The PDK used here is ASAP7 with modified .lib files: the timing, capacitance and power values were changed, while the .lef, .gds and wire RC files are unchanged. All results below are for the modified .lib, and differ from what the original PDK gives.

==> src/rtl/ram_march_bist.sv <==
// March BIST initiator for a single-port no-change RAM: runs a 4-element March
// sequence (w0; r0,w1 up; r1,w0 down; r0 up), reports pass and the first mismatch.
module ram_march_bist #(
  parameter int unsigned addressWidth = 5,
  parameter int unsigned dataWidth    = 32
) (
  input  logic                    clk,
  input  logic                    rst,
  input  logic                    start,
  output logic                    ram_en,
  output logic                    ram_we,
  output logic [addressWidth-1:0] ram_address,
  output logic [dataWidth-1:0]    ram_din,
  input  logic [dataWidth-1:0]    ram_dout,
  output logic                    busy,
  output logic                    done,
  output logic                    pass,
  output logic [addressWidth-1:0] fail_address,
  output logic [dataWidth-1:0]    fail_expected,
  output logic [dataWidth-1:0]    fail_actual
);

  localparam logic [addressWidth-1:0] AddrMax = '1;
  localparam logic [addressWidth-1:0] AddrMin = '0;
  localparam logic [dataWidth-1:0]    P0      = '0;
  localparam logic [dataWidth-1:0]    P1      = '1;

  typedef enum logic [3:0] {
    StIdle, StM0W, StM1R, StM1W, StM2R, StM2W, StM3R, StDrain, StDone
  } state_e;

  state_e                  state_q, state_d;
  logic [addressWidth-1:0] addr_q, addr_d;
  logic                    start_run;
  logic                    rd_op;
  logic [dataWidth-1:0]    rd_exp;

  logic                    cmp_valid_q;
  logic [addressWidth-1:0] cmp_addr_q;
  logic [dataWidth-1:0]    cmp_exp_q;
  logic                    mismatch;
  logic                    fail_q;

  always_comb begin
    state_d   = state_q;
    addr_d    = addr_q;
    start_run = 1'b0;
    unique case (state_q)
      StIdle, StDone: begin
        if (start) begin
          state_d   = StM0W;
          addr_d    = AddrMin;
          start_run = 1'b1;
        end
      end
      StM0W: begin
        if (addr_q == AddrMax) begin
          state_d = StM1R;
          addr_d  = AddrMin;
        end else begin
          addr_d = addr_q + 1'b1;
        end
      end
      StM1R: state_d = StM1W;
      StM1W: begin
        // M2 walks back down from the top, so the counter stays at N-1
        if (addr_q == AddrMax) begin
          state_d = StM2R;
        end else begin
          state_d = StM1R;
          addr_d  = addr_q + 1'b1;
        end
      end
      StM2R: state_d = StM2W;
      StM2W: begin
        if (addr_q == AddrMin) begin
          state_d = StM3R;
        end else begin
          state_d = StM2R;
          addr_d  = addr_q - 1'b1;
        end
      end
      StM3R: begin
        if (addr_q == AddrMax) begin
          state_d = StDrain;
          addr_d  = AddrMin;
        end else begin
          addr_d = addr_q + 1'b1;
        end
      end
      StDrain: state_d = StDone;
      default: state_d = StIdle;
    endcase
  end

  always_ff @(posedge clk or posedge rst) begin
    if (rst) begin
      state_q <= StIdle;
      addr_q  <= '0;
    end else begin
      state_q <= state_d;
      addr_q  <= addr_d;
    end
  end

  // RAM pins come from registers only, never from start or ram_dout.
  always_comb begin
    ram_en      = 1'b0;
    ram_we      = 1'b0;
    ram_din     = P0;
    ram_address = '0;
    busy        = 1'b0;
    done        = 1'b0;
    rd_op       = 1'b0;
    rd_exp      = P0;
    unique case (state_q)
      StM0W, StM1W, StM2W: begin
        ram_en = 1'b1;
        ram_we = 1'b1;
        busy   = 1'b1;
      end
      StM1R, StM2R, StM3R: begin
        ram_en = 1'b1;
        busy   = 1'b1;
        rd_op  = 1'b1;
      end
      StDrain: busy = 1'b1;
      StDone:  done = 1'b1;
      default: ;
    endcase
    if (ram_en) ram_address = addr_q;
    if (state_q == StM1W) ram_din = P1;
    if (state_q == StM2R) rd_exp = P1;
  end

  assign pass = done & ~fail_q;

  // Read data arrives one cycle after the read, so the expectation is staged.
  always_ff @(posedge clk or posedge rst) begin
    if (rst) begin
      cmp_valid_q <= 1'b0;
      cmp_addr_q  <= '0;
      cmp_exp_q   <= '0;
    end else begin
      cmp_valid_q <= rd_op;
      if (rd_op) begin
        cmp_addr_q <= addr_q;
        cmp_exp_q  <= rd_exp;
      end
    end
  end

  assign mismatch = cmp_valid_q && (ram_dout != cmp_exp_q);

  always_ff @(posedge clk or posedge rst) begin
    if (rst) begin
      fail_q        <= 1'b0;
      fail_address  <= '0;
      fail_expected <= '0;
      fail_actual   <= '0;
    end else if (start_run) begin
      fail_q        <= 1'b0;
      fail_address  <= '0;
      fail_expected <= '0;
      fail_actual   <= '0;
    end else if (mismatch && !fail_q) begin
      fail_q        <= 1'b1;
      fail_address  <= cmp_addr_q;
      fail_expected <= cmp_exp_q;
      fail_actual   <= ram_dout;
    end
  end

endmodule

==> config.mk <==
export PLATFORM = asap7
export DESIGN_NAME = ram_march_bist
export DESIGN_NICKNAME = d
export VERILOG_FILES = /design/src/rtl/ram_march_bist.sv
export SDC_FILE = /design/constraint.sdc
export NUM_CORES = 1
export LEC_CHECK = 0
export BC_NLDM_LIB_FILES = /design/modified/asap7sc7p5t_AO_RVT_FF_nldm_211120.lib /design/modified/asap7sc7p5t_INVBUF_RVT_FF_nldm_220122.lib /design/modified/asap7sc7p5t_OA_RVT_FF_nldm_211120.lib /design/modified/asap7sc7p5t_SIMPLE_RVT_FF_nldm_211120.lib /design/modified/asap7sc7p5t_SEQ_RVT_FF_nldm_220123.lib
export BUFFER_PORTS_ARGS = -buffer_cell BUFx4_ASAP7_75t_R
export CORE_ASPECT_RATIO = 1.2
export CORE_MARGIN = 1
export CORE_UTILIZATION = 56
export CORNER = BC
export CTS_BUF_LIST = BUFx8_ASAP7_75t_R BUFx16f_ASAP7_75t_R
export CTS_CLUSTER_DIAMETER = 40
export DETAILED_ROUTE_END_ITERATION = 12
export PLACE_DENSITY = 0.9
export SLEW_MARGIN = 0
export SYNTH_ARGS = -nofsm -noshare
export SYNTH_HDL_FRONTEND = slang
export SYNTH_SLANG_ARGS = --single-unit
==> constraint.sdc <==
# times in ps, capacitances in fF
create_clock -name clk -period 300 [get_ports clk]
set_clock_uncertainty 10 [all_clocks]
set_input_delay 30 -clock clk [delete_from_list [all_inputs] [get_ports clk]]
set_output_delay 30 -clock clk [all_outputs]
set_load 1 [all_outputs]
==> asap7_excerpts/config.mk <==
# Excerpt of asap7/config.mk
# A value set with ?= is a default, which the design's own settings replace.
export DONT_USE_CELLS          = *x1p*_ASAP7* *xp*_ASAP7*
export DONT_USE_CELLS          += SDF* ICG*
export IO_PLACER_H             ?= M4
export IO_PLACER_V             ?= M5
export PLACE_DENSITY ?= 0.60
export MIN_ROUTING_LAYER       ?= M2
export MIN_CLK_ROUTING_LAYER   ?= M4
export MAX_ROUTING_LAYER       ?= M7
==> asap7_excerpts/tech.lef <==
# Excerpt of asap7/lef/asap7_tech_1x_201209.lef
LAYER M1
  TYPE ROUTING ;
  DIRECTION VERTICAL ;
  PITCH 0.036 ;
  WIDTH 0.018 ;
END M1
LAYER M2
  TYPE ROUTING ;
  DIRECTION HORIZONTAL ;
  WIDTH 0.018 ;
  PITCH 0.045 0.036 ;
END M2
LAYER M3
  TYPE ROUTING ;
  DIRECTION VERTICAL ;
  PITCH 0.036 ;
  WIDTH 0.018 ;
END M3
LAYER M4
  TYPE ROUTING ;
  DIRECTION HORIZONTAL ;
  PITCH 0.048 ;
  WIDTH 0.024 ;
END M4
LAYER M5
  TYPE ROUTING ;
  DIRECTION VERTICAL ;
  PITCH 0.048 ;
  WIDTH 0.024 ;
END M5
LAYER M6
  TYPE ROUTING ;
  DIRECTION HORIZONTAL ;
  PITCH 0.064 ;
  WIDTH 0.032 ;
END M6
LAYER M7
  TYPE ROUTING ;
  DIRECTION VERTICAL ;
  PITCH 0.064 ;
  WIDTH 0.032 ;
  TYPE ROUTING ;
  DIRECTION VERTICAL ;
END M7
# Excerpt of asap7/lef/asap7sc7p5t_28_R_1x_220121a.lef
SITE asap7sc7p5t
  CLASS CORE ;
  SIZE 0.054 BY 0.270 ;
END asap7sc7p5t
==> asap7_excerpts/setRC.tcl <==
# Excerpt of asap7/setRC.tcl
# kohm/um and fF/um, for estimates until the routed wires are extracted.
set_layer_rc -layer M2 -resistance 4.62311E-02 -capacitance 1.84542E-01
set_layer_rc -layer M3 -resistance 3.63251E-02 -capacitance 1.53955E-01
set_layer_rc -layer M4 -resistance 2.03083E-02 -capacitance 1.89434E-01
set_layer_rc -layer M5 -resistance 1.93005E-02 -capacitance 1.71593E-01
set_layer_rc -layer M6 -resistance 1.18619E-02 -capacitance 1.76146E-01
set_layer_rc -layer M7 -resistance 1.25311E-02 -capacitance 1.47030E-01
set_wire_rc -signal -resistance 3.23151E-02 -capacitance 1.73323E-01
set_wire_rc -clock -resistance 5.13971E-02 -capacitance 1.44549E-01
==> asap7_excerpts/modified/cells.lib <==
/* modified .lib: these are not the original PDK's values */
/* Excerpt of the modified library that the flow read. Cells: for some kinds of gate, the type with
   the most total area after synthesis of run 1. It also covers part of the worst setup path after
   layout of run 1. Delay tables are given for some arcs of that path, cut to the rows and columns
   near its slews and loads. Further tables are examples, with their first few index points only.
   All files have the units and conditions of the first. Other cells, attributes and tables are
   omitted. */
/* /design/modified/asap7sc7p5t_AO_RVT_FF_nldm_211120.lib (modified) */
library (asap7sc7p5t_AO_RVT_FF_nldm_211120) {
  delay_model : table_lookup;
  capacitive_load_unit (1,ff);
  leakage_power_unit : "1pW";
  time_unit : "1ps";
  voltage_unit : "1V";
  nom_voltage : 0.77;
  lu_table_template (delay_template_7x7_x1) {
    variable_1 : input_net_transition;
    variable_2 : total_output_net_capacitance;
  }
  cell (AO22x2_ASAP7_75t_R) {
    area : 0.1458;
    leakage_power () {
      value : 66.5771;
    }
    pin (Y) {
      direction : output;
      function : "(A1 * A2) + (B1 * B2)";
      timing () {
        related_pin : "A1";
        timing_sense : positive_unate;
        timing_type : combinational;
        cell_rise (delay_template_7x7_x1) {
          index_1 ("5, 10, 20");
          index_2 ("1.44, 2.88");
          values ( \
            "11.9468, 13.8702", \
            "12.6498, 14.5615", \
            "14.0061, 15.9268" \
          );
        }
      }
    }
    pin (A1) {
      direction : input;
      capacitance : 0.647156;
    }
    pin (A2) {
      direction : input;
      capacitance : 0.703361;
    }
    pin (B1) {
      direction : input;
      capacitance : 0.688601;
    }
    pin (B2) {
      direction : input;
      capacitance : 0.733106;
    }
  }
}
/* /design/modified/asap7sc7p5t_INVBUF_RVT_FF_nldm_220122.lib (modified) */
library (asap7sc7p5t_INVBUF_RVT_FF_nldm_211120) {
  lu_table_template (delay_template_7x7_x1) {
    variable_1 : input_net_transition;
    variable_2 : total_output_net_capacitance;
  }
  power_lut_template (power_template_7x7_x1) {
    variable_1 : input_transition_time;
    variable_2 : total_output_net_capacitance;
  }
  cell (BUFx2_ASAP7_75t_R) {
    area : 0.0729;
    leakage_power () {
      value : 39.1404;
    }
    pin (Y) {
      direction : output;
      function : "A";
      internal_power () {
        related_pin : "A";
        rise_power (power_template_7x7_x1) {
          index_1 ("5, 10");
          index_2 ("1.44, 2.88");
          values ( \
            "0.207282, 0.216742", \
            "0.201078, 0.209315" \
          );
        }
      }
    }
    pin (A) {
      direction : input;
      capacitance : 0.565501;
    }
  }
  cell (BUFx4_ASAP7_75t_R) {
    area : 0.10206;
    pin (Y) {
      direction : output;
      function : "A";
      timing () {
        related_pin : "A";
        timing_sense : positive_unate;
        timing_type : combinational;
        cell_rise (delay_template_7x7_x1) {
          index_1 ("40, 80");
          index_2 ("2.88, 5.76");
          values ( \
            "25.2874, 27.7332", \
            "31.6455, 34.2279" \
          );
        }
      }
    }
    pin (A) {
      direction : input;
      capacitance : 0.570327;
    }
  }
  cell (INVx1_ASAP7_75t_R) {
    area : 0.04374;
    leakage_power () {
      value : 20.8744;
    }
    pin (Y) {
      direction : output;
      function : "!A";
      timing () {
        related_pin : "A";
        timing_sense : negative_unate;
        timing_type : combinational;
        cell_rise (delay_template_7x7_x1) {
          index_1 ("40, 80");
          index_2 ("5.76, 11.52");
          values ( \
            "17.1408, 25.6932", \
            "23.0738, 33.4284" \
          );
        }
      }
    }
    pin (A) {
      direction : input;
      capacitance : 0.608507;
    }
  }
}
/* /design/modified/asap7sc7p5t_OA_RVT_FF_nldm_211120.lib (modified) */
library (asap7sc7p5t_OA_RVT_FF_nldm_211120) {
  lu_table_template (delay_template_7x7_x1) {
    variable_1 : input_net_transition;
    variable_2 : total_output_net_capacitance;
  }
  cell (OA21x2_ASAP7_75t_R) {
    area : 0.10206;
    leakage_power () {
      value : 80.5072;
    }
    pin (Y) {
      direction : output;
      function : "(A1 * B) + (A2 * B)";
      timing () {
        related_pin : "A1";
        timing_sense : positive_unate;
        timing_type : combinational;
        cell_rise (delay_template_7x7_x1) {
          index_1 ("5, 10");
          index_2 ("1.44, 2.88, 5.76");
          values ( \
            "13.7287, 15.95, 19.7548", \
            "15.0115, 17.2333, 21.0352" \
          );
        }
      }
    }
    pin (A1) {
      direction : input;
      capacitance : 0.77913;
    }
    pin (A2) {
      direction : input;
      capacitance : 0.817097;
    }
    pin (B) {
      direction : input;
      capacitance : 0.801764;
    }
  }
}
/* /design/modified/asap7sc7p5t_SIMPLE_RVT_FF_nldm_211120.lib (modified) */
library (asap7sc7p5t_SIMPLE_RVT_FF_nldm_250407) {
  lu_table_template (delay_template_7x7) {
    variable_1 : input_net_transition;
    variable_2 : total_output_net_capacitance;
  }
  power_lut_template (power_template_7x7) {
    variable_1 : input_transition_time;
    variable_2 : total_output_net_capacitance;
  }
  cell (AND3x1_ASAP7_75t_R) {
    area : 0.08748;
    cell_leakage_power : 39.3342;
    leakage_power () {
      value : 39.3342;
    }
    pin (Y) {
      direction : output;
      function : "(A * B * C)";
    }
    pin (A) {
      direction : input;
      capacitance : 0.797053;
    }
    pin (B) {
      direction : input;
      capacitance : 0.747185;
    }
    pin (C) {
      direction : input;
      capacitance : 0.787409;
    }
  }
  cell (AND4x2_ASAP7_75t_R) {
    area : 0.11664;
    pin (Y) {
      direction : output;
      function : "(A * B * C * D)";
      timing () {
        related_pin : "A";
        timing_sense : positive_unate;
        timing_type : combinational;
        cell_rise (delay_template_7x7) {
          index_1 ("20, 40");
          index_2 ("5.76, 11.52, 23.04");
          values ( \
            "28.9902, 36.1638, 49.0315", \
            "32.937, 40.1253, 52.9986" \
          );
        }
      }
    }
    pin (A) {
      direction : input;
      capacitance : 0.801355;
    }
    pin (B) {
      direction : input;
      capacitance : 0.748643;
    }
    pin (C) {
      direction : input;
      capacitance : 0.745868;
    }
    pin (D) {
      direction : input;
      capacitance : 0.7675;
    }
  }
  cell (NAND3x1_ASAP7_75t_R) {
    area : 0.16038;
    cell_leakage_power : 85.1471;
    leakage_power () {
      value : 85.1471;
    }
    pin (Y) {
      direction : output;
      function : "(!A) + (!B) + (!C)";
      timing () {
        related_pin : "A";
        timing_sense : negative_unate;
        timing_type : combinational;
        cell_rise (delay_template_7x7) {
          index_1 ("5, 10, 20");
          index_2 ("0.72, 1.44, 2.88");
          values ( \
            "5.4185, 7.05792, 10.1585", \
            "6.63403, 8.23407, 11.3371", \
            "8.50584, 10.5388, 13.8391" \
          );
        }
      }
    }
    pin (A) {
      direction : input;
      capacitance : 1.32123;
    }
    pin (B) {
      direction : input;
      capacitance : 1.28522;
    }
    pin (C) {
      direction : input;
      capacitance : 1.24007;
    }
  }
  cell (NOR2x1_ASAP7_75t_R) {
    area : 0.08748;
    cell_leakage_power : 18.3492;
    leakage_power () {
      value : 18.3492;
    }
    pin (Y) {
      direction : output;
      function : "(!A * !B)";
      timing () {
        related_pin : "A";
        timing_sense : negative_unate;
        timing_type : combinational;
        cell_rise (delay_template_7x7) {
          index_1 ("5, 10, 20");
          index_2 ("0.72, 1.44");
          values ( \
            "5.28561, 6.75721", \
            "6.23502, 7.75359", \
            "7.45817, 9.26872" \
          );
        }
      }
      internal_power () {
        related_pin : "B";
        rise_power (power_template_7x7) {
          index_1 ("5, 10");
          index_2 ("0.72, 1.44");
          values ( \
            "1.0082, 1.0315", \
            "0.982299, 1.00162" \
          );
        }
      }
    }
    pin (A) {
      direction : input;
      capacitance : 1.31822;
    }
    pin (B) {
      direction : input;
      capacitance : 1.33607;
    }
  }
  cell (OR4x1_ASAP7_75t_R) {
    area : 0.10206;
    cell_leakage_power : 43.0228;
    leakage_power () {
      value : 43.0228;
    }
    pin (Y) {
      direction : output;
      function : "(A) + (B) + (C) + (D)";
      timing () {
        related_pin : "A";
        timing_sense : positive_unate;
        timing_type : combinational;
        cell_rise (delay_template_7x7) {
          index_1 ("5, 10, 20");
          index_2 ("0.72, 1.44");
          values ( \
            "7.24975, 8.74663", \
            "8.28562, 9.7843", \
            "9.71352, 11.2421" \
          );
        }
      }
    }
    pin (A) {
      direction : input;
      capacitance : 0.84087;
    }
    pin (B) {
      direction : input;
      capacitance : 0.785466;
    }
    pin (C) {
      direction : input;
      capacitance : 0.783788;
    }
    pin (D) {
      direction : input;
      capacitance : 0.806967;
    }
  }
  cell (TIEHIx1_ASAP7_75t_R) {
    area : 0.04374;
    cell_leakage_power : 0.389181;
    leakage_power () {
      value : 0.389181;
    }
    pin (H) {
      direction : output;
      function : "1";
    }
  }
}
/* /design/modified/asap7sc7p5t_SEQ_RVT_FF_nldm_220123.lib (modified) */
library (asap7sc7p5t_SEQ_RVT_FF_nldm_220123) {
  lu_table_template (delay_template_7x7) {
    variable_1 : input_net_transition;
    variable_2 : total_output_net_capacitance;
  }
  power_lut_template (passive_power_template_7x1) {
    variable_1 : input_transition_time;
  }
  cell (DFFASRHQNx1_ASAP7_75t_R) {
    area : 0.37908;
    leakage_power () {
      value : 137.283;
    }
    pin (QN) {
      direction : output;
      function : "IQN";
      timing () {
        related_pin : "CLK";
        timing_sense : non_unate;
        timing_type : rising_edge;
        cell_fall (delay_template_7x7) {
          index_1 ("10, 20, 40");
          index_2 ("5.76, 11.52");
          values ( \
            "42.8644, 54.3605", \
            "44.9402, 56.4342", \
            "48.0078, 59.5089" \
          );
        }
      }
    }
    pin (CLK) {
      direction : input;
      capacitance : 0.608814;
      internal_power () {
        when : "(!D * !RESETN * !SETN * !QN)";
        rise_power (passive_power_template_7x1) {
          index_1 ("5, 10, 20");
          values ( \
            "0.551925, 0.543939, 0.536204" \
          );
        }
      }
    }
    pin (D) {
      direction : input;
      capacitance : 0.754349;
    }
    pin (RESETN) {
      direction : input;
      capacitance : 0.97152;
    }
    pin (SETN) {
      direction : input;
      capacitance : 1.409;
    }
    ff (IQN,IQNN) {
      clear : "!SETN";
      clocked_on : "CLK";
      next_state : "!D";
      preset : "!RESETN";
    }
  }
}
The following results are with the modified .lib, not the original.
After elaboration in Yosys (flattened, before gate mapping)
Cells that the tools add are included.
{"block": "word_totals", "ff_bits": 117, "in_bits": 35, "out_inout_bits": 111, "word_cells": 72}
{"block": "op_classes", "n_addsub": 2, "eq_ne": 15, "muxes": 29, "bitwise_logic": 2, "reduce_logical": 15}
{"cell": "32-bit two-way mux", "count": 6}
{"cell": "5-bit two-way mux", "count": 7}
{"cell": "32-bit != test", "count": 1}
{"cell": "4-bit case mux with 8 select lines", "count": 1}
{"cell": "5-bit case mux with 4 select lines", "count": 1}
{"cell": "4-bit by 3-bit equality test with 1-bit output (second input constant)", "count": 4}
{"cell": "4-bit two-way mux", "count": 3}
{"cell": "2-bit != test (second input constant)", "count": 5}
{"cell": "1-bit two-way mux", "count": 9}
{"cell": "4-bit by 2-bit equality test with 1-bit output (second input constant)", "count": 2}
{"cell": "7-bit OR reduction", "count": 1}
{"cell": "3-bit OR reduction", "count": 2}
{"cell": "6-bit OR reduction", "count": 1}
{"cell": "5-bit by 1-bit adder with 5-bit output (second input constant)", "count": 1}
{"cell": "5-bit equality test (second input constant)", "count": 1}
{"cell": "5-bit zero test", "count": 1}
{"cell": "5-bit by 1-bit subtractor with 5-bit output (second input constant)", "count": 1}
{"cell": "4-bit by 1-bit equality test with 1-bit output (second input constant)", "count": 1}
{"cell": "4-bit equality test (second input constant)", "count": 1}
{"cell": "4-bit zero test", "count": 1}
{"cell": "4-bit AND reduction", "count": 1}
{"cell": "4-bit nonzero test", "count": 1}
{"cell": "2-bit OR reduction", "count": 2}
{"cell": "3-bit two-way mux", "count": 1}
{"cell": "7 further kinds", "count": 8}

Depth between registers and ports, before layout
Gate-level depths: netlist of run 1.
{"block": "logic_depth", "word_depth": 5, "mapped_depth": 8, "mapped_depth_nobuf": 6}

Worst setup path before layout of run 1
No wires, ideal clock.
{"block": "synth_timing", "path_kind": "register to register", "from": "register state_q[1]", "to": "register addr_q[1]", "setup_time_ps": 10.9, "arrival_time_ps": 182.0, "required_ps": 279.1, "setup_slack_ps": 97.2, "path_stages_with_launch": 8, "path_buffers": 1, "period_less_slack_ps": 202.8, "cell_sequence": "DFFASRHQNx1 > BUFx4f > INVx1 > AND4x2 > AO32x1 > AO21x1 > OA222x2 > OA211x2"}
{"block": "synth_via", "elab_chain_len": 4, "elab_cells_between_ends": 14, "classes_between": "eq/ne (8); mux (1); reduce/logical (5)"}
{"element": "start, declared", "line_no": "32", "rtl": "state_e state_q, state_d;"}
{"element": "start signal, assigned", "line_no": "98", "rtl": "state_q <= StIdle;"}
{"element": "start signal, assigned", "line_no": "101", "rtl": "state_q <= state_d;"}
{"element": "4-bit by 3-bit equality test with 1-bit output (tied with other cells)", "line_no": "48", "rtl": "unique case (state_q)"}
{"element": "2-bit OR reduction, on equally long branches"}
{"element": "4-bit nonzero test (no line) / 2-bit != test (equally long branches)"}
{"element": "4-bit AND reduction (no line)"}
{"element": "end signal, assigned", "line_no": "102", "rtl": "addr_q <= addr_d;"}
{"element": "end, declared", "line_no": "33", "rtl": "logic [addressWidth-1:0] addr_q, addr_d;"}
Parallel ways exist; a longest one is shown, timed or not.
A chain may end at the register's enable or synchronous reset.

Worst setup path in the final report of run 1
{"block": "layout_timing", "from": "register state_q[1]", "to": "output port ram_din[19]"}
{"block": "layout_via", "elab_chain_len": 2}
{"element": "4-bit by 2-bit equality test with 1-bit output", "line_no": "132", "rtl": "if (state_q == StM1W) ram_din = P1;"}
{"element": "32-bit two-way mux", "line_no": "132"}
{"element": "end, declared", "line_no": "13", "rtl": "output logic [dataWidth-1:0] ram_din,"}
Every way passes these cells.

The excerpt's cells in the synthesized netlist of run 1
{"cell_type": "DFFASRHQNx1", "count": 55, "total_area_um2": 20.849}
{"cell_type": "BUFx2", "count": 75, "total_area_um2": 5.468}
{"cell_type": "NOR2x1", "count": 52, "total_area_um2": 4.549}
{"cell_type": "AO22x2", "count": 20, "total_area_um2": 2.916}
{"cell_type": "INVx1", "count": 59, "total_area_um2": 2.581}
{"cell_type": "OA21x2", "count": 16, "total_area_um2": 1.633}
{"cell_type": "NAND3x1", "count": 9, "total_area_um2": 1.443}
{"cell_type": "OR4x1", "count": 9, "total_area_um2": 0.919}
{"cell_type": "AND3x1", "count": 10, "total_area_um2": 0.875}
{"cell_type": "AND4x2", "count": 2, "total_area_um2": 0.233}
{"cell_type": "TIEHIx1", "count": 1, "total_area_um2": 0.044}
{"cell_type": "types not in the excerpt (19)", "count": 100, "total_area_um2": 10.964}
{"cell_type": "total", "count": 408, "total_area_um2": 52.473}

Slew, load and delay along the final worst setup path of run 1
Loads are pin plus wire capacitance. Wire resistance can move a delay away from a plain table lookup.
{"block": "layout_path_start", "path_kind": "register to output", "launch_clock_arrival_ps": 34.8}
{"cell_type": "DFFASRHQNx1", "pins": "CLK->QN", "edges": "rise->fall", "input_wire_delay_ps": 0.0, "input_slew_ps": 14.2, "fanout": 11, "load_fF": 11.29, "cell_delay_ps": 53.1}
{"cell_type": "INVx1", "pins": "A->Y", "edges": "fall->rise", "input_wire_delay_ps": 2.1, "input_slew_ps": 53.1, "fanout": 7, "load_fF": 5.98, "cell_delay_ps": 19.1}
{"cell_type": "AND4x2", "pins": "A->Y", "edges": "rise->rise", "input_wire_delay_ps": 0.6, "input_slew_ps": 26.6, "fanout": 34, "load_fF": 21.35, "cell_delay_ps": 47.5}
{"cell_type": "BUFx4", "pins": "A->Y", "edges": "rise->rise", "input_wire_delay_ps": 2.4, "input_slew_ps": 60.5, "fanout": 1, "load_fF": 1.29, "cell_delay_ps": 27.1}
{"block": "layout_path_end", "arrival_time_ps": 186.9, "required_ps": 260.0, "setup_slack_ps": 73.1}

The following results are with the modified .lib, not the original.
==> results of run 1 <==
-- state kept, by name (all words and copies together) (netlist names) --
signal / flops
cmp_valid_q: 1
fail_q: 1
fail_expected: 1
fail_actual: 32
fail_address: 5
addr_q: 5
cmp_exp_q: 1
cmp_addr_q: 5
state_q: 4
-- cell usage in the layout, fill, tap and decap left out, types with 2 or more instances in the layout --
| cell | count |
|---|---|
| TIEHIx1 | 55 |
| OR3x1 | 10 |
| AO32x1 | 4 |
| NAND3x1 | 9 |
| OA211x2 | 3 |
| AND4x1 | 6 |
| DFFASRHQNx1 | 55 |
| AO21x1 | 14 |
| BUFx4 | 145 |
| AO22x2 | 20 |
| OR5x1 | 4 |
| AND2x2 | 9 |
| BUFx8 | 5 |
| BUFx6f | 2 |
| OA21x2 | 16 |
| AND3x1 | 10 |
| OR4x1 | 9 |
| INVx1 | 59 |
| OR2x2 | 6 |
| AND4x2 | 2 |
| AO22x1 | 20 |
| NOR2x1 | 52 |
| NAND2x1 | 8 |
| AOI21x1 | 3 |
| OAI21x1 | 2 |
-- cell families (layout without fill, tap and decap cells) --
logic type             count (synthesis)  in the layout  share of synthesized area (%)
AO/OA/AOI/OAI                         84             84                           19.3
buffers and inverters                142            215                           17.8
flip-flops                            55             55                           39.7
other                                  1             55                         0.0834
AND/OR/NAND/NOR                      126            126                           23.1
-- how the worst max path moves through the flow --
stage / from / end / slack [ps]
finish: state_q[1] / ram_din[19] / 73
global route: state_q[1] / ram_din[19] / 67
CTS: state_q[1] / addr_q[1] / 74
detailed placement: ram_dout[0] / fail_actual[26] / 73
global placement: ram_dout[0] / fail_actual[17] / 76
floorplan: state_q[1] / addr_q[1] / 97
-- cell usage after synthesis, types with 2 or more instances --
cell type / instances
AND2x2: 9
AND3x1: 10
AND4x1: 6
AND4x2: 2
AO21x1: 14
AO22x1: 20
AO22x2: 20
AO32x1: 4
AOI21x1: 3
BUFx12f: 2
BUFx2: 75
BUFx6f: 4
DFFASRHQNx1: 55
INVx1: 59
NAND2x1: 8
NAND3x1: 9
NOR2x1: 52
OA211x2: 3
OA21x2: 16
OAI21x1: 2
OR2x2: 6
OR3x1: 10
OR4x1: 9
OR5x1: 4
-- metrics by stage --
stage          total power (W)  util (%)  hold slack [ps]
2_1_floorplan          0.00144         -             22.3
3_3_place_gp           0.00163      72.5             23.0
3_5_place_dp           0.00164      72.5             23.2
4_1_cts                0.00184      73.9             1.72
5_1_grt                0.00189      73.9            0.540
6_report               0.00184      73.9             1.25
-- layout make-up --
cell class	instances	share of cell area (%)
Clock buffer	6	1.79
Clock inverter	2	0.197
Inverter	59	3.86
Multi-Input combinational cell	210	33.3
Sequential cell	55	31.2
Tap cell	76	3.32
Tie cell	55	3.60
Timing Repair Buffer	148	22.7
-- power by group --
part | switching [W] | internal (W)
logic | 0.000396 | 0.000551
registers | 0.000109 | 0.000578
clock network | 0.000103 | 0.000101
-- layer usage --
| metal | vias to the layer above | GRT usage, % | routed length [µm] | share of wire (%) |
|---|---|---|---|---|
| M1 | 1495 | - | - | - |
| M2 | 2098 | 20.5 | 371 | 33 |
| M3 | 314 | 19.9 | 552 | 50 |
| M4 | 60 | 4.70 | 144 | 13 |
| M5 | 0 | 2.77 | 44 | 4.0 |
| M6 | 0 | 0 | 0 | 0 |
| M7 | - | 0 | 0 | 0 |
-- worst max-delay path, stage by stage, from the launching register on --
cell	delay (ps)
DFFASRHQNx1	53
INVx1	19
AND4x2	48
BUFx4	27
==> flow_summary.yaml, run 1 <==
sta:
  hold_viol_final: 0
  timing.fmax_mhz: 4410
  fin_ws_ps: 73.1
  rsz0062_at_grt: "no"
  setup_viol: 0
  final.period_utilization_pct: 75.6
  drv_slew: 0
  totalNegativeSetupSlack_ps: 0
  fin_crit_ps: 227
  relSlewSlack_pct: 59.7
  max_slew.worst_pin.slew_ps: 129
layout:
  finalInstanceArea_um2: 66.8
  layout-drive-gt1-share_pct: 39.8
  nets: 569
  area_delta_synth_final_pct: 27.3
  fin_cells: 611
  seq_area_um2: 20.8
  fill_cells: 430
  multi_input_area_um2: 22.2
  n_antenna_cell: 0
floorplanning:
  die_w_um: 10.8
  io_pins: 146
  die_area_um2: 137
  die_h_um: 12.6
  row_count: 38
  fp.coreArea_um2: 90.3
  start_util_pct: 58.1
global_route:
  gr-total-overflow: 0
  globalRouteTotalUtil_pct: 9.76
  grt_pass1_vias: 3747
  grt_pass1_wl_um: 1800
  grt_max_degree: 41
min_path:
  hp-class: "input pin to register"
  whs_path_depth: 2
  whs_endpoint: "fail_actual[25]"
  worstHoldStart: "ram_dout[25]"
placed_design:
  gpl.final_weighted_congestion: 0.553
  place_area_um2: 65.4
  dp_hpwl_um: 867
  io_buffers: 145
  placed_cells: 603
  place_ws_ps: 73.1
clock_tree:
  cts_tree: "built"
  cts_buffers: 5
  ctsResizeCount: 0
  clock-sinks: 55
  cts-root-buf: "BUFx8"
  cts.htree.levels: 2
  path_clk_slew_ps: 16
  post_cts.repair.setup_buffers: 0
  hold_buffers: 0
  clk_path_buf_depth: 2
  clk_latency_ps: 35
logic_synthesis:
  yosysUniqueCellTypes: 30
  synthCells: 408
  syn_area_per_cell_um2: 0.129
  yosys_warnings: 1
  yosysTopAreaCellShare_pct: 39.7
  synthArstFlopShare_pct: 100
  ys_ff_latch: 55
  ys.flop_type: "DFFASRHQNx1"
  netlist_area_um2: 52.5
  yosysSeqAreaShare_pct: 39.7
  yosysTopAreaCell: "DFFASRHQNx1"
  synth_area_leaders: "DFFASRHQNx1 40%, BUFx2 10%, NOR2x1 8.7%"
routing:
  avgRoutedWirePerCell_um: 1.82
  firstDrtPassIters: 3
  ant_nets: 0
  vias: 3967
  routed_wl_um: 1110
  route.detailed.drc: 0
  avgViaCountPerCell: 6.49
  drt_iter0_drc: 81
critical_path:
  required_ps: 260
  start_kind: "register"
  crit_fanout: 34
  end_kind: "output port"
  worstReg2RegEnd: "addr_q[1]"
  critPathKind: "register to output port"
  r2r_start: "state_q[1]"
  rrSetupSlack_ps: 73
  arrival_ps: 187
  reg2reg_depth: 6
power:
  vdd.ir_drop.worst_mv: 8.48
  p_per_area_nw_per_um2: 27500
  p_leak_nw: 19.7
outcome:
  status: "finished, final reports clean"
job:
  cap_violations: 0
No activity file was read; power rests on OpenSTA's default activity.
==> run 2: changes to the inputs <==
Settings changed: CORE_UTILIZATION 56 to 52, PLACE_DENSITY 0.9 to 0.85.
Clock period 300 ps to 235 ps, I/O delays scaled along.
The following results are with the modified .lib, not the original.
==> run 2 against run 1 <==
  * Worst hold slack worse by 2.3 ps
  * First-iteration DRC count increased by 28%
  * The run now ends with hold timing unresolved
  * Register-to-register slack lost 42 ps
  * Count of clock-buffer cells in the layout fell by 1
  * Critical path depth increased by 1
==> flow_summary.yaml, run 2 (synthesis results as in run 1) <==
power:
  p_leak_nw: 20.4
  power_w: 0.00232
  vdd.ir_drop.worst_mv: 9.79
  p_per_area_nw_per_um2: 33500
routing:
  firstDrtPassIters: 4
  drt_iter0_drc: 104
  routed_wl_um: 1110
  wl_m2_um: 376
  m4_length_um: 156
  ant_nets: 0
  route.detailed.drc: 0
  vias: 4037
  highest_layer: "M5"
  avgRoutedWirePerCell_um: 1.71
  avgViaCountPerCell: 6.19
  m3WireLength_um: 534
layout:
  largest_reg_flops: 32
  final_common_cell: "BUFx4"
  layout-drive-gt1-share_pct: 43.7
  final_cell_mix: "145 x BUFx4, 59 x INVx1, 55 x DFFASRHQNx1, 55 x TIEHIx1, 52 x NOR2x1"
  regMostFlops: "fail_actual"
  area_delta_synth_final_pct: 32.3
  n_antenna_cell: 0
  finalInstanceArea_um2: 69.4
  nets: 607
floorplanning:
  row_count: 40
  io_pins: 146
  start_util_pct: 53.2
  die_w_um: 11.2
  die_area_um2: 145
  die_h_um: 13.0
  fp.coreArea_um2: 98.6
critical_path:
  critPathTopFamily: "buffers and inverters"
  critPathKind: "register to output port"
  rrSetupSlack_ps: 31
  worstReg2RegEnd: "fail_actual[19]"
  path_cells: "INVx1 -> AND4x2 -> BUFx3 -> BUFx4"
  crit_fanout: 33
  arrival_ps: 186
  timing.critical_path.to: "ram_din[10]"
  crit_start: "state_q[1]"
  cpPeakStageDelay_ps: 53
  r2r_start: "state_q[2]"
  crit_buf_inv: 3
  reg2reg_depth: 5
  start_kind: "register"
  cp.depth: 4
  end_kind: "output port"
  required_ps: 202
  slowest_stage: "DFFASRHQNx1"
sta:
  max_slew.worst_pin.slew_ps: 116
  rsz0062_at_grt: "no"
  totalNegativeSetupSlack_ps: 0
  fin_crit_ps: 220
  timing.fmax_mhz: 4560
  fin_ws_ps: 15.5
  relSlewSlack_pct: 63.9
  final.period_utilization_pct: 93.4
  hold_viol_final: 3
  holdWs_ps: -1.00
  drv_slew: 0
  setup_viol: 0
placed_design:
  place_ws_ps: 27.9
  gpl.final_weighted_congestion: 0.556
  dp_hpwl_um: 847
  place_area_um2: 66.1
  io_buffers: 145
clock_tree:
  path_clk_slew_ps: 14
  cts_buffers: 5
  clk_latency_ps: 34
  ctsResizeCount: 0
  post_cts.repair.setup_buffers: 0
  clk_path_buf_depth: 2
  cts_tree: "built"
  cts.htree.levels: 2
  hold_buffers: 32
  clock-sinks: 55
  cts-root-buf: "BUFx8"
outcome:
  status: "finished, violations left"
  violations: "hold timing"
global_route:
  grt_pass1_wl_um: 1800
  gr-total-overflow: 0
  grt_max_degree: 56
  grt_pass1_vias: 3938
  globalRouteTotalUtil_pct: 9.35
min_path:
  hp-class: "input pin to async pin"
job:
  cap_violations: 0
==> run 2: changes by cell type in the layout (fill, tap and decap cells not counted) <==
cell     previous run  this run
BUFx16f             1         0
BUFx2               0        32
BUFx3               1         7
==> run 2: layout make-up <==
class / instances / area, µm²
timing repair buffer: 186 / 18.0
clock buffer: 5 / 0.875
inverter: 59 / 2.58
fill: 489 / 29.1
multi-input combinational: 210 / 22.2
tap: 80 / 2.33
clock inverter: 2 / 0.131
tie: 55 / 2.41
sequential: 55 / 20.8
==> run 2: where the power goes <==
| group | internal [W] | switching [W] | total (W) |
|---|---|---|---|
| Sequential | 0.000738 | 0.000107 | 0.000845 |
| Combinational | 0.000721 | 0.000540 | 0.00126 |
| Clock | 0.0000939 | 0.000123 | 0.000217 |
| Total | 0.00155 | 0.000771 | 0.00232 |
==> run 2: routing by layer <==
layer  vias to the layer above  global-route usage (%)
M3                         306                    19.0
M5                           0                    2.83
M1                        1570                       -
M7                           -                       0
M4                          57                    3.95
M6                           0                       0
M2                        2104                    20.1
==> run 2: tightest hold or removal path, cell delays in order <==
cell and delay [ps]:
BUFx4 14, INVx1 4, BUFx6f 19
==> run 2: worst min path at each step <==
stage	start	to	slack [ps]	cells after the start
after floorplan	ram_dout[0]	fail_actual[0]	16	1
after global placement	cmp_addr_q[4]	fail_address[4]	23	2
after detailed placement	cmp_addr_q[1]	fail_address[1]	23	2
after CTS	ram_dout[0]	fail_actual[0]	6	3
after global routing	rst	addr_q[3]	1	3
final	rst	addr_q[0]	-1	3
==> run 2: per-stage QoR <==
step | std cells | utilization, %
5_1_grt | 652 | 70.4
6_report | 652 | 70.4
3_5_place_dp | 613 | 67.1
4_1_cts | 652 | 70.4
3_3_place_gp | 613 | 67.1
2_1_floorplan | 462 | -
==> run 3: changes to the inputs <==
Settings changed: CAP_MARGIN from default to 20, RECOVER_POWER from default to 25.
The following results are with the modified .lib, not the original.
==> run 3 against run 2 <==
  * The flow now finishes without violations
  * Worst hold slack better by 7.4 ps
  * Register-to-register slack hardly changed
  * Global-route usage unchanged
  * Clock power about the same
  * Design area is 0.10% lower
  * Die area unchanged
  * Combinational power barely moved
  * Core utilization down 0.074 points
  * Wire length unchanged
==> flow_summary.yaml, run 3 (synthesis results as in run 1) <==
outcome:
  status: "finished, final reports clean"
critical_path:
  crit_fanout: 33
  crit_start: "state_q[1]"
  arrival_ps: 186
  end_kind: "output port"
  reg2reg_depth: 5
  required_ps: 202
  critPathKind: "register to output port"
  timing.critical_path.to: "ram_din[10]"
  start_kind: "register"
  worstReg2RegEnd: "fail_actual[20]"
  rrSetupSlack_ps: 31
  r2r_start: "state_q[2]"
placed_design:
  placed_cells: 613
  io_buffers: 145
  gpl.final_weighted_congestion: 0.556
  dp_hpwl_um: 847
power:
  p_leak_nw: 20.3
  p_per_area_nw_per_um2: 33500
  vdd.ir_drop.worst_mv: 9.77
  power_w: 0.00232
layout:
  final_cell_mix: "145 x BUFx4, 59 x INVx1, 55 x DFFASRHQNx1, 55 x TIEHIx1, 52 x NOR2x1"
  fin_util_pct: 70.4
  layout-drive-gt1-share_pct: 43.7
  final_common_cell: "BUFx4"
  area_delta_synth_final_pct: 32.2
  nets: 607
  fin_cells: 652
  regMostFlops: "fail_actual"
  largest_reg_flops: 32
  n_antenna_cell: 0
sta:
  relSlewSlack_pct: 37.0
  drv_slew: 0
  final.period_utilization_pct: 93.4
  rsz0062_at_grt: "no"
  totalNegativeSetupSlack_ps: 0
  max_slew.worst_pin.slew_ps: 202
  hold_viol_final: 0
  fin_crit_ps: 220
  timing.fmax_mhz: 4550
  setup_viol: 0
routing:
  vias: 4084
  routed_wl_um: 1110
  wl_m2_um: 374
  drt_iter0_drc: 115
  m3WireLength_um: 537
  m4_length_um: 155
  ant_nets: 0
  avgRoutedWirePerCell_um: 1.71
  firstDrtPassIters: 2
  avgViaCountPerCell: 6.26
  route.detailed.drc: 0
floorplanning:
  row_count: 40
  die_w_um: 11.2
  fp.coreArea_um2: 98.6
  die_area_um2: 145
  start_util_pct: 53.2
  die_h_um: 13.0
  io_pins: 146
clock_tree:
  cts_buffers: 5
  cts_tree: "built"
  post_cts.repair.setup_buffers: 0
  cts.htree.levels: 2
  path_clk_slew_ps: 14
  ctsResizeCount: 0
  clk_path_buf_depth: 2
  cts-root-buf: "BUFx8"
  clk_latency_ps: 35
  clock-sinks: 55
global_route:
  gr-total-overflow: 0
  grt_pass1_vias: 3938
  grt_max_degree: 56
  grt_pass1_wl_um: 1800
  globalRouteTotalUtil_pct: 9.35
job:
  cap_violations: 0
min_path:
  whs_path_depth: 3
  worstHoldStart: "ram_dout[1]"
  hp-class: "input pin to register"
[run 3: cell count changes in the layout (fill, tap and decap cells not counted)]
cell and change:
BUFx6f -1, BUFx2 +1
[run 3: power breakdown]
group          total [W]  switching, W  internal, W
sequential      0.000845      0.000107     0.000738
clock           0.000217      0.000124    0.0000939
combinational    0.00126      0.000539     0.000720
total            0.00232      0.000770      0.00155
[run 3: layer usage]
metal / GRT usage, % / part of all wire [%] / vias up
M2: 20.1 / 34 / 2150
M4: 3.95 / 14 / 59
M5: 2.83 / 4.2 / 0
M3: 19.0 / 48 / 305
M1: - / - / 1570
M6: 0 / 0 / 0
M7: 0 / 0 / -
[run 3: how the worst min path moves through the flow]
stage	end	slack, ps
after CTS	fail_actual[0]	6
after global routing	fail_actual[3]	5
final	fail_actual[1]	6
after global placement	fail_address[4]	23
after floorplan	fail_actual[0]	16
after detailed placement	fail_address[1]	23
[run 3: stage by stage]
step / instance area, µm² / setup slack, ps / hold slack (ps)
after global placement: 66.1 / 30.4 / 23.0
after global routing: 69.4 / 10.3 / 5.09
final: 69.4 / 15.4 / 6.44
after CTS: 69.4 / 16.9 / 5.89
after floorplan: 54.8 / 32.2 / 15.8
after detailed placement: 66.1 / 27.9 / 23.3
[run 3: repair_timing]
action,4_1_cts,5_1_grt
endpoints found under the setup margin,0,0
hold endpoints to repair,32,0
hold buffers,32,0
[run 3: area by class of cell]
cell class | instances | area (µm²)
fill | 490 | 29.2
tap | 80 | 2.33
multi-input combinational | 210 | 22.2
clock buffer | 5 | 0.875
sequential | 55 | 20.8
clock inverter | 2 | 0.131
inverter | 59 | 2.58
tie | 55 | 2.41
timing repair buffer | 186 | 18.0
[run 3: worst max-delay path, cell delays in order, from the launching register on]
cell	delay, ps
DFFASRHQNx1	53
INVx1	19
AND4x2	23
BUFx3	27
BUFx4	25
